### src/rtl/byte_packer.sv
// Byte-to-word stream packer: one byte per cycle in, OUTPUT_BYTES-wide words out with keep/last.
// Lane order is network (first byte in MSB lane) unless BYTE_PACKER_LE_OUT_EN is defined (first byte in lane 0).
module byte_packer #(
    parameter int BYTE_SIZE    = 8,
    parameter int OUTPUT_BYTES = 4
) (
    input  logic                                     clk,
    input  logic                                     rst_n,
    input  logic [BYTE_SIZE-1:0]                     s_data,
    input  logic                                     s_valid,
    input  logic                                     s_last,
    output logic                                     s_ready,
    output logic [OUTPUT_BYTES*BYTE_SIZE-1:0]        m_data,
    output logic [OUTPUT_BYTES-1:0][BYTE_SIZE-1:0]   m_data_array,
    output logic [OUTPUT_BYTES-1:0]                  m_keep,
    output logic                                     m_last,
    output logic                                     m_valid,
    input  logic                                     m_ready
);

    localparam int CNT_W = $clog2(OUTPUT_BYTES);
    localparam logic [CNT_W-1:0] CNT_MAX = CNT_W'(OUTPUT_BYTES - 1);

    logic [OUTPUT_BYTES-1:0][BYTE_SIZE-1:0] acc_q, acc_d;
    logic [OUTPUT_BYTES-1:0]                acc_keep_q, acc_keep_d;
    logic [CNT_W-1:0]                       cnt_q, cnt_d;
    logic [OUTPUT_BYTES-1:0][BYTE_SIZE-1:0] m_data_q, m_data_d;
    logic [OUTPUT_BYTES-1:0]                m_keep_q, m_keep_d;
    logic                                   m_last_q, m_last_d;
    logic                                   m_valid_q, m_valid_d;

    logic [CNT_W-1:0]                       lane;
    logic                                   word_end;
    logic                                   accept;
    logic                                   complete;
    logic [OUTPUT_BYTES-1:0][BYTE_SIZE-1:0] filled;
    logic [OUTPUT_BYTES-1:0]                filled_keep;

    // Both sides transfer on valid && ready. Only a word-completing byte can be refused,
    // and only while the single output slot is occupied and not being drained this cycle.
    always_comb begin
`ifdef BYTE_PACKER_LE_OUT_EN
        lane = cnt_q;
`else
        lane = CNT_MAX - cnt_q;
`endif
        word_end = (cnt_q == CNT_MAX) || s_last;
        s_ready  = rst_n && !(m_valid_q && !m_ready && word_end);
        accept   = s_valid && s_ready;
        complete = accept && word_end;

        filled            = acc_q;
        filled[lane]      = s_data;
        filled_keep       = acc_keep_q;
        filled_keep[lane] = 1'b1;
    end

    always_comb begin
        acc_d      = acc_q;
        acc_keep_d = acc_keep_q;
        cnt_d      = cnt_q;
        m_data_d   = m_data_q;
        m_keep_d   = m_keep_q;
        m_last_d   = m_last_q;
        m_valid_d  = m_valid_q && !m_ready;

        if (accept) begin
            acc_d      = filled;
            acc_keep_d = filled_keep;
            cnt_d      = cnt_q + 1'b1;
        end

        // A completing byte bypasses the accumulator straight into the output slot.
        if (complete) begin
            m_data_d   = filled;
            m_keep_d   = filled_keep;
            m_last_d   = s_last;
            m_valid_d  = 1'b1;
            acc_d      = '0;
            acc_keep_d = '0;
            cnt_d      = '0;
        end
    end

    always_ff @(posedge clk) begin
        if (!rst_n) begin
            acc_q      <= '0;
            acc_keep_q <= '0;
            cnt_q      <= '0;
            m_data_q   <= '0;
            m_keep_q   <= '0;
            m_last_q   <= 1'b0;
            m_valid_q  <= 1'b0;
        end else begin
            acc_q      <= acc_d;
            acc_keep_q <= acc_keep_d;
            cnt_q      <= cnt_d;
            m_data_q   <= m_data_d;
            m_keep_q   <= m_keep_d;
            m_last_q   <= m_last_d;
            m_valid_q  <= m_valid_d;
        end
    end

    assign m_data       = m_data_q;
    assign m_data_array = m_data_q;
    assign m_keep       = m_keep_q;
    assign m_last       = m_last_q;
    assign m_valid      = m_valid_q;

endmodule

### config.mk
export PLATFORM = ihp-sg13g2
export DESIGN_NAME = byte_packer
export DESIGN_NICKNAME = d
export VERILOG_FILES = /design/src/rtl/byte_packer.sv
export SDC_FILE = /design/constraint.sdc
export NUM_CORES = 1
export LEC_CHECK = 0
export ABC_AREA = 1
export BUFFER_PORTS_ARGS = -buffer_cell sg13g2_buf_2
export CAP_MARGIN = 20
export CELL_PAD_IN_SITES_DETAIL_PLACEMENT = 1
export CELL_PAD_IN_SITES_GLOBAL_PLACEMENT = 1
export CORE_MARGIN = 20
export CORE_UTILIZATION = 25
export DETAILED_ROUTE_END_ITERATION = 7
export GPL_TIMING_DRIVEN = 1
export PLACE_DENSITY_LB_ADDON = 0.3
export SYNTH_ARGS = -nofsm -noshare
export SYNTH_HDL_FRONTEND = slang
export SYNTH_SLANG_ARGS = --single-unit
export TNS_END_PERCENT = 10
### constraint.sdc
create_clock -name clk -period 1.2 [get_ports clk]
set_input_delay 0.24 -clock clk [delete_from_list [all_inputs] [get_ports clk]]
set_output_delay 0.24 -clock clk [all_outputs]
set_load 0.01 [all_outputs]
==> results of run 1 <==
==> worst max-delay path, delay by kind of cell, from the launching register on <==
kind / cells / cell delay, ns
compound gates: 1 / 0.09
buf+inv: 2 / 0.18
flops: 1 / 0.21
simple gates: 2 / 0.13
==> through the flow <==
stage	worst slack, ns	cells	instance area, sq um
6_report	0.0508	675	9260
5_1_grt	-0.0355	675	9260
4_1_cts	0.0171	671	9220
3_5_place_dp	-0.0651	648	8430
3_3_place_gp	-0.0443	648	8430
2_1_floorplan	0.209	563	7720
==> final cells by class <==
cell class / instances / area [sq um] / area share (%)
sequential: 76 / 3720 / 40.2
multi-input combinational: 282 / 2360 / 25.5
timing repair buffer: 152 / 1480 / 16.0
clock buffer: 17 / 749 / 8.09
tie: 76 / 552 / 5.96
inverter: 68 / 372 / 4.02
clock inverter: 4 / 21.8 / 0.235
==> Yosys cell counts <==
master    count
tiehi         1
inv_2         1
nand3_1      36
a21oi_1      39
buf_1        39
nand2b_1      5
inv_1        67
buf_2         4
nor2_1       15
nand2_2       5
buf_8        15
nor3_1       10
o21ai_1      57
a21oi_2       1
nand4_1       4
dfrbpq_1     76
nand2_1     109
nor2_2        1
buf_4         3
==> layer usage <==
layer	GRT usage [%]	share of wire, %	vias up
Metal4	0	0.66	0
Metal5	0	0	-
Metal3	8.04	43	24
Metal1	-	-	1875
Metal2	13.4	57	1598
==> sequential cells by signal (all words and copies together) (netlist names) <==
signal,count
m_valid,1
m_keep,4
m_last,1
acc_q,32
m_data,32
acc_keep_q,4
cnt_q,2
==> power by group through the flow <==
stage                     sequential (W)  clock [W]  combinational [W]
after global placement           0.00356          0           0.000412
after detailed placement         0.00357          0           0.000417
final                            0.00354    0.00288           0.000422
after global routing             0.00354    0.00304           0.000478
after floorplan                  0.00357          0           0.000263
after CTS                        0.00354    0.00294           0.000421
==> worst min path at each step <==
stage	end	slack, ns
after floorplan	acc_keep_q[2]	0.27
after global placement	acc_keep_q[1]	0.28
after detailed placement	acc_keep_q[0]	0.28
after CTS	m_last	0.17
after global routing	m_last	0.18
final	m_last	0.18
==> layout by cell type (no fill, tap or decap), drive strengths merged <==
master and n:
buf 169, nand2 114, nor2 16, nand4 4, dfrbpq 76, tiehi 76
inv 72, nor3 10, nand3 36, a21oi 40, o21ai 57, nand2b 5
==> cell families after synthesis <==
logic type	after synthesis	synth area share, %
compound gates	97	12.3
buf+inv	129	15.2
flops	76	51.9
other cells	1	0.101
simple gates	185	20.5
==> what timing repair did <==
| action | CTS | global route |
|---|---|---|
| endpoints found under the setup margin | 7 | 18 |
| gates resized for setup | 3 | 3 |
| pin swaps | 2 | 3 |
| setup buffers | 2 | 4 |
==> flow_summary.ini, run 1 <==
[pwr]
combPwrFrac_pct = 6.2
peakVddDrop_uv = 18600
switchingPower_w = 0.00116
seqPwrFrac_pct = 51.7
p_leak_nw = 1160
total_power_w = 0.00684
p_int_w = 0.00567
sw_frac_of_total_pct = 17.0
p_per_area_nw_per_um2 = 739
p_clk_share_pct = 42.1

[synthesis]
netlist.area_leader.share_pct = 51.9
avgSynthCellArea_sq_um = 14.7
synth.area.top_cells = dfrbpq_1, nand2_1, o21ai_1
synth_cells = 488
synth_warnings = 1
ys_ff_latch = 76
synth.distinct_cells = 19
yosysSeqAreaShare_pct = 51.9
syn_area_sq_um = 7180
yosys.area.top_type = dfrbpq_1

[min_path]
whs_path_depth = 3
hold_class = in -> reg
hold_start = s_last

[placement]
hpwlAfterDp_mm = 13.2
gp_congestion = 0.529
port_buffers = 83

[finish]
antenna_cells = 0
fillers = 2092
postLayoutCoreUtil_pct = 32.9
syn_to_final_growth_pct = 29.0
finalNetCount = 686
drive_above_1_share_pct = 19.9

[worst_setup_path]
worst_r2r_path_depth = 9
worstSetupPathType = reg -> out
r2r-end = acc_keep_q[3]
worstPathRequired_ns = 0.96
start_kind = flip-flop
crit_chain = nand2_2 -> nand2_2 -> a21oi_2 -> buf_8 -> buf_2
end_kind = output pin
endpoint = s_ready
worstReg2RegStart = cnt_q[0]
cpMostUsedCell = nand2_2
arrival_ns = 0.91
ff2ff_setup_slack_ns = 0.07
crit_slowest_cell = dfrbpq_2
cpPeakStageDelay_ns = 0.21
startpoint = cnt_q[0]
worstPathMaxFanout = 8

[sta]
timing.final.crit_share_pct = 95.8
whs_ns = 0.183
finalCriticalPeriod_ns = 1.15
fin_tns_setup_ns = 0
drv_fanout = 1
max_slew.worst_pin.slew_ns = 0.226
slew_viol_final = 0
rsz0062_at_grt = yes
finalSetupViolCount = 0
slew_headroom_pct = 91.0
worst_clock_skew_ns = 0.00786
fmax_ghz = 0.870
finalHoldViolCount = 0

[detailed_routing]
wl_metal2_mm = 9.41
drtIter0Drc = 134
wl_per_cell_um = 24.5
drc_errors = 0
wl_metal3_mm = 7.04
num_vias = 3497
drtAntennaViolNets = 0
dr_wl_metal4_um = 110
first_pass_iters = 4
viasPerCell = 5.18
wl_mm = 16.6

[cts]
root_buffer = buf_8
clk_pin_slew_ns = 0.03
cts_buffer_depth = 2
cts_made_buffers = 17
clk_latency_ns = 0.30
cts_max_level = 4
holdBufCountCts = 0
cts_tree = done
clock_sinks = 76

[global_routing]
overflow = 0
grt_usage_pct = 5.20
grt_max_degree = 17
antenna_found_initial = 0
grt_pass1_vias = 3779
grt_pass1_wl_mm = 25.7

[die]
die_h_um = 209
die_x_um = 209
dieArea_sq_um = 43900
rows = 44
core_sq_um = 28100
io_pins = 84
start_util_pct = 25.5
nWellTaps = 0

[outcome]
violations = fanout limit
status = complete, but fails checks

[flow_run]
maxCapViolCount = 0
Power figures use the tool's default switching activity.
==> run 2, diff against run 1 <==
--- a/config.mk
+++ b/config.mk
@@ -5,7 +5,6 @@
 export SDC_FILE = /design/constraint.sdc
 export NUM_CORES = 1
 export LEC_CHECK = 0
-export ABC_AREA = 1
 export BUFFER_PORTS_ARGS = -buffer_cell sg13g2_buf_2
 export CAP_MARGIN = 20
 export CELL_PAD_IN_SITES_DETAIL_PLACEMENT = 1
==> constraint.sdc (replaced) <==
create_clock -name clk -period 1.4 [get_ports clk]
set_input_delay 0.28 -clock clk [delete_from_list [all_inputs] [get_ports clk]]
set_output_delay 0.28 -clock clk [all_outputs]
set_load 0.01 [all_outputs]
==> flow_summary.ini, run 2 <==
[pwr]
combPwrFrac_pct = 5.7
p_int_w = 0.00487
p_per_area_nw_per_um2 = 660
seqPwrFrac_pct = 52.1
p_clk_share_pct = 42.2
total_power_w = 0.00581
switchingPower_w = 0.000940
p_leak_nw = 1140
peakVddDrop_uv = 8690
sw_frac_of_total_pct = 16.2

[finish]
final_cells = 543
antenna_cells = 0
final_area_sq_um = 8800
finalNetCount = 554
drive_above_1_share_pct = 20.4
final_cell_mix = buf_2, dfrbpq_1, tiehi
syn_to_final_growth_pct = 27.2
layout_commonest_cell = buf_2

[worst_setup_path]
end_kind = output pin
r2r-end = acc_q[4]
worstPathMaxFanout = 8
start_kind = flip-flop
worstReg2RegStart = cnt_q[1]
worstSetupPathType = reg -> out
ff2ff_setup_slack_ns = 0.20
arrival_ns = 0.99
worst_r2r_path_depth = 5
worstPathRequired_ns = 1.12

[synthesis]
ys.flop_type = dfrbpq_1
syn_area_sq_um = 6910
synth_cells = 379
netlist_top_cells_count = dfrbpq_1, mux2_1, buf_1
synth_mux_area_share_pct = 15.0
synth_compound_area_share_pct = 7.79
synth_most_common_cell = dfrbpq_1
synth_warnings = 1
synth.area.top_cells = dfrbpq_1, mux2_1, and2_1
yosys.area.top_type = dfrbpq_1
avgSynthCellArea_sq_um = 18.2
synth-xor-area-share_pct = 0
synth.distinct_cells = 27
synth_comb_area_leader = multiplexers
ys_ff_latch = 76
synth_simple_gate_area_share_pct = 14.5
yosysSeqAreaShare_pct = 53.9
netlist.area_leader.share_pct = 53.9

[min_path]
hold_class = in -> reg
hold_end = m_last
whs_path_depth = 3
hold_start = s_last

[sta]
worst_slack_ns = 0.127
finalCriticalPeriod_ns = 1.27
worst_clock_skew_ns = 0.00418
finalHoldViolCount = 0
max_slew.worst_pin.slew_ns = 0.255
rsz0062_at_grt = no
slew_headroom_pct = 89.8
fmax_ghz = 0.786
fin_tns_setup_ns = 0
timing.final.crit_share_pct = 90.9
finalSetupViolCount = 0
slew_viol_final = 0
drv_fanout = 1

[detailed_routing]
viasPerCell = 5.20
wl_mm = 14.9
wl_metal3_mm = 6.76
dr_wl_metal4_um = 168
wl_metal2_mm = 7.95
drtAntennaViolNets = 0
drc_errors = 0
first_pass_iters = 4
wl_per_cell_um = 27.4
drtIter0Drc = 98
num_vias = 2825

[global_routing]
antenna_found_initial = 0
overflow = 0
grt_pass1_wl_mm = 22.6
grt_usage_pct = 4.90
grt_max_degree = 17
grt_pass1_vias = 3239

[placement]
gp_congestion = 0.503
hpwlAfterDp_mm = 11.7
dpl_cell_area_sq_um = 8020
port_buffers = 83
pre_cts_ws_ns = 0.0694
place_inst = 522

[outcome]
status = complete, but fails checks
violations = fanout limit

[cts]
root_buffer = buf_8
cts_made_buffers = 17
cts_buffer_depth = 2
cts_max_level = 4
cts_tree = done
postCtsSetupRepairBufs = 0
clk_pin_slew_ns = 0.03
clk_latency_ns = 0.30
clock_sinks = 76

[die]
die_x_um = 206
io_pins = 84
dieArea_sq_um = 42600
rows = 43
start_util_pct = 25.6
nWellTaps = 0
core_sq_um = 27000
die_h_um = 206

[flow_run]
maxCapViolCount = 0
-- run 2: worst max-delay path, stage by stage, from the launching register on --
cell and delay, ns:
dfrbpq_1 0.29, a21oi_2 0.14, o21ai_1 0.13, inv_1 0.05, buf_2 0.08
-- run 2: how the worst max path moves through the flow --
stage | from | to | cells past startpoint
6_report | cnt_q[1] | s_ready | 4
3_5_place_dp | m_ready | acc_q[4] | 6
5_1_grt | cnt_q[1] | s_ready | 4
4_1_cts | cnt_q[1] | s_ready | 4
3_3_place_gp | cnt_q[0] | acc_q[23] | 5
2_1_floorplan | m_ready | m_data[1] | 6
-- run 2: what timing repair did --
| action | CTS | global route |
|---|---|---|
| hold buffers | 0 | 0 |
| setup endpoints to repair | 0 | 2 |
| gates resized for setup | 0 | 2 |
-- run 2: area by class of cell --
class,count,area [sq um]
fillers,1941,18200
flip-flops and latches,76,3720
multi-input cells,229,2590
repair buffers,120,1050
clock buffers,17,749
tie cells,76,552
inverters,21,114
clock inverters,4,21.8
-- run 2: power by group through the flow --
stage / Combinational, W / Clock, W / Sequential, W
2_1_floorplan: 0.000215 / 0 / 0.00305
3_3_place_gp: 0.000331 / 0 / 0.00305
3_5_place_dp: 0.000333 / 0 / 0.00306
4_1_cts: 0.000335 / 0.00251 / 0.00303
5_1_grt: 0.000371 / 0.00259 / 0.00303
6_report: 0.000331 / 0.00245 / 0.00303
-- run 2: routing by layer --
layer   vias up  share of wire (%)  track usage [%]
Metal3       25                 45             8.12
Metal5        -                  0                0
Metal2     1255                 53             11.9
Metal1     1545                  -                -
Metal4        0                1.1                0
-- run 2: through the flow --
stage	utilization (%)	hold WS, ns
2_1_floorplan	-	0.255
3_3_place_gp	29.7	0.265
3_5_place_dp	29.7	0.269
4_1_cts	32.6	0.204
5_1_grt	32.6	0.204
6_report	32.6	0.216
-- run 2: kinds of logic (layout without fill, tap and decap cells) --
kind of cell           count (synthesis)  count (layout)
buffers and inverters                 73             162
muxes                                 57              57
other                                  1              76
and+or+nand+nor                      118             118
DFF                                   76              76
AOI/OAI and AO/OA                     54              54
==> run 3, diff against run 2 <==
--- a/config.mk
+++ b/config.mk
@@ -14,6 +14,7 @@
 export DETAILED_ROUTE_END_ITERATION = 7
 export GPL_TIMING_DRIVEN = 1
 export PLACE_DENSITY_LB_ADDON = 0.3
+export RECOVER_POWER = 100
 export SYNTH_ARGS = -nofsm -noshare
 export SYNTH_HDL_FRONTEND = slang
 export SYNTH_SLANG_ARGS = --single-unit
==> flow_summary.ini, run 3 (synthesized netlist as in run 2, its figures left out) <==
[detailed_routing]
viasPerCell = 5.20
wl_metal3_mm = 6.76
wl_mm = 14.8
wl_per_cell_um = 27.3
wl_metal2_mm = 7.89
num_vias = 2822
drc_errors = 0
first_pass_iters = 4
drtAntennaViolNets = 0
drtIter0Drc = 94
dr_wl_metal4_um = 157

[placement]
hpwlAfterDp_mm = 11.7
port_buffers = 83
gp_congestion = 0.503

[finish]
antenna_cells = 0
finalNetCount = 554
drive_above_1_share_pct = 6.81
layout_commonest_cell = buf_1
syn_to_final_growth_pct = 25.1
postLayoutCoreUtil_pct = 32.0
fillers = 1947
final_cell_mix = buf_1, dfrbpq_1, tiehi

[cts]
clock_sinks = 76
cts_max_level = 4
cts_tree = done
cts_made_buffers = 17
clk_latency_ns = 0.29
clk_pin_slew_ns = 0.03
root_buffer = buf_8
cts_buffer_depth = 2

[flow_run]
maxCapViolCount = 0

[sta]
max_slew.worst_pin.slew_ns = 0.257
fmax_ghz = 0.794
timing.final.crit_share_pct = 89.9
finalCriticalPeriod_ns = 1.26
rsz0062_at_grt = no
slew_headroom_pct = 89.7
slew_viol_final = 0
fin_tns_setup_ns = 0
finalHoldViolCount = 0
finalSetupViolCount = 0
worst_clock_skew_ns = 0.00395
drv_fanout = 1
whs_ns = 0.220

[die]
dieArea_sq_um = 42600
io_pins = 84
core_sq_um = 27000
nWellTaps = 0
die_h_um = 206
start_util_pct = 25.6
rows = 43
die_x_um = 206

[global_routing]
antenna_found_initial = 0
grt_max_degree = 17
overflow = 0
grt_usage_pct = 4.90
grt_pass1_wl_mm = 22.6
grt_pass1_vias = 3239

[min_path]
hold_class = in -> reg
whs_path_depth = 3

[outcome]
status = complete, but fails checks
violations = fanout limit

[worst_setup_path]
worstSetupPathType = reg -> out
end_kind = output pin
worst_r2r_path_depth = 6
arrival_ns = 0.98
worstPathMaxFanout = 8
start_kind = flip-flop
worstPathRequired_ns = 1.12

[pwr]
seqPwrFrac_pct = 52.3
peakVddDrop_uv = 8660
switchingPower_w = 0.000938
sw_frac_of_total_pct = 16.2
p_clk_share_pct = 42.3
p_int_w = 0.00485
combPwrFrac_pct = 5.5
p_per_area_nw_per_um2 = 670
p_leak_nw = 1140
[run 3: power groups by stage]
stage | Combinational (W) | Clock [W] | Sequential (W)
global route | 0.000357 | 0.00259 | 0.00303
CTS | 0.000335 | 0.00251 | 0.00303
floorplan | 0.000215 | 0 | 0.00305
detailed placement | 0.000333 | 0 | 0.00306
global placement | 0.000331 | 0 | 0.00305
finish | 0.000317 | 0.00245 | 0.00303
[run 3: path summary, 6_finish.rpt]
path | start | to | slack (ns)
hold reg to reg | acc_q[0] | acc_q[0] | 0.27
setup / recovery | cnt_q[1] | s_ready | 0.14
hold / removal | s_last | m_last | 0.22
setup reg to reg | cnt_q[1] | m_data[30] | 0.16
[run 3: what timing repair did]
item	CTS	global route
hold buffers	0	0
endpoints found under the setup margin	0	2
resized for setup	0	2
setup buffers	0	0
[run 3: area by class of cell]
class                      count  area, sq um  area share [%]
inverter                      21          114            1.32
tie                           76          552            6.38
sequential                    76         3720            43.0
multi-input combinational    229         2570            29.8
clock inverter                 4         21.8           0.252
timing repair buffer         120          914            10.6
clock buffer                  17          749            8.66
[run 3: worst max-delay path, stage by stage (launching register included)]
cell and delay, ns:
dfrbpq_1 0.29, a21oi_2 0.13, o21ai_1 0.13, inv_1 0.05, buf_1 0.09
[run 3: through the flow]
step	std cells	worst slack, ns	instance area (sq um)	power, W
after detailed placement	522	0.0694	8020	0.00339
after global routing	543	0.0336	8650	0.00598
final	543	0.141	8650	0.00579
after floorplan	454	0.363	7460	0.00327
after global placement	522	0.0968	8020	0.00339
after CTS	543	0.0727	8790	0.00587
[run 3: routing by layer]
layer / GRT usage [%] / vias up / part of all wire (%)
Metal5: 0 / - / 0
Metal4: 0 / 0 / 1.1
Metal3: 8.12 / 16 / 46
Metal2: 11.9 / 1263 / 53
Metal1: - / 1543 / -
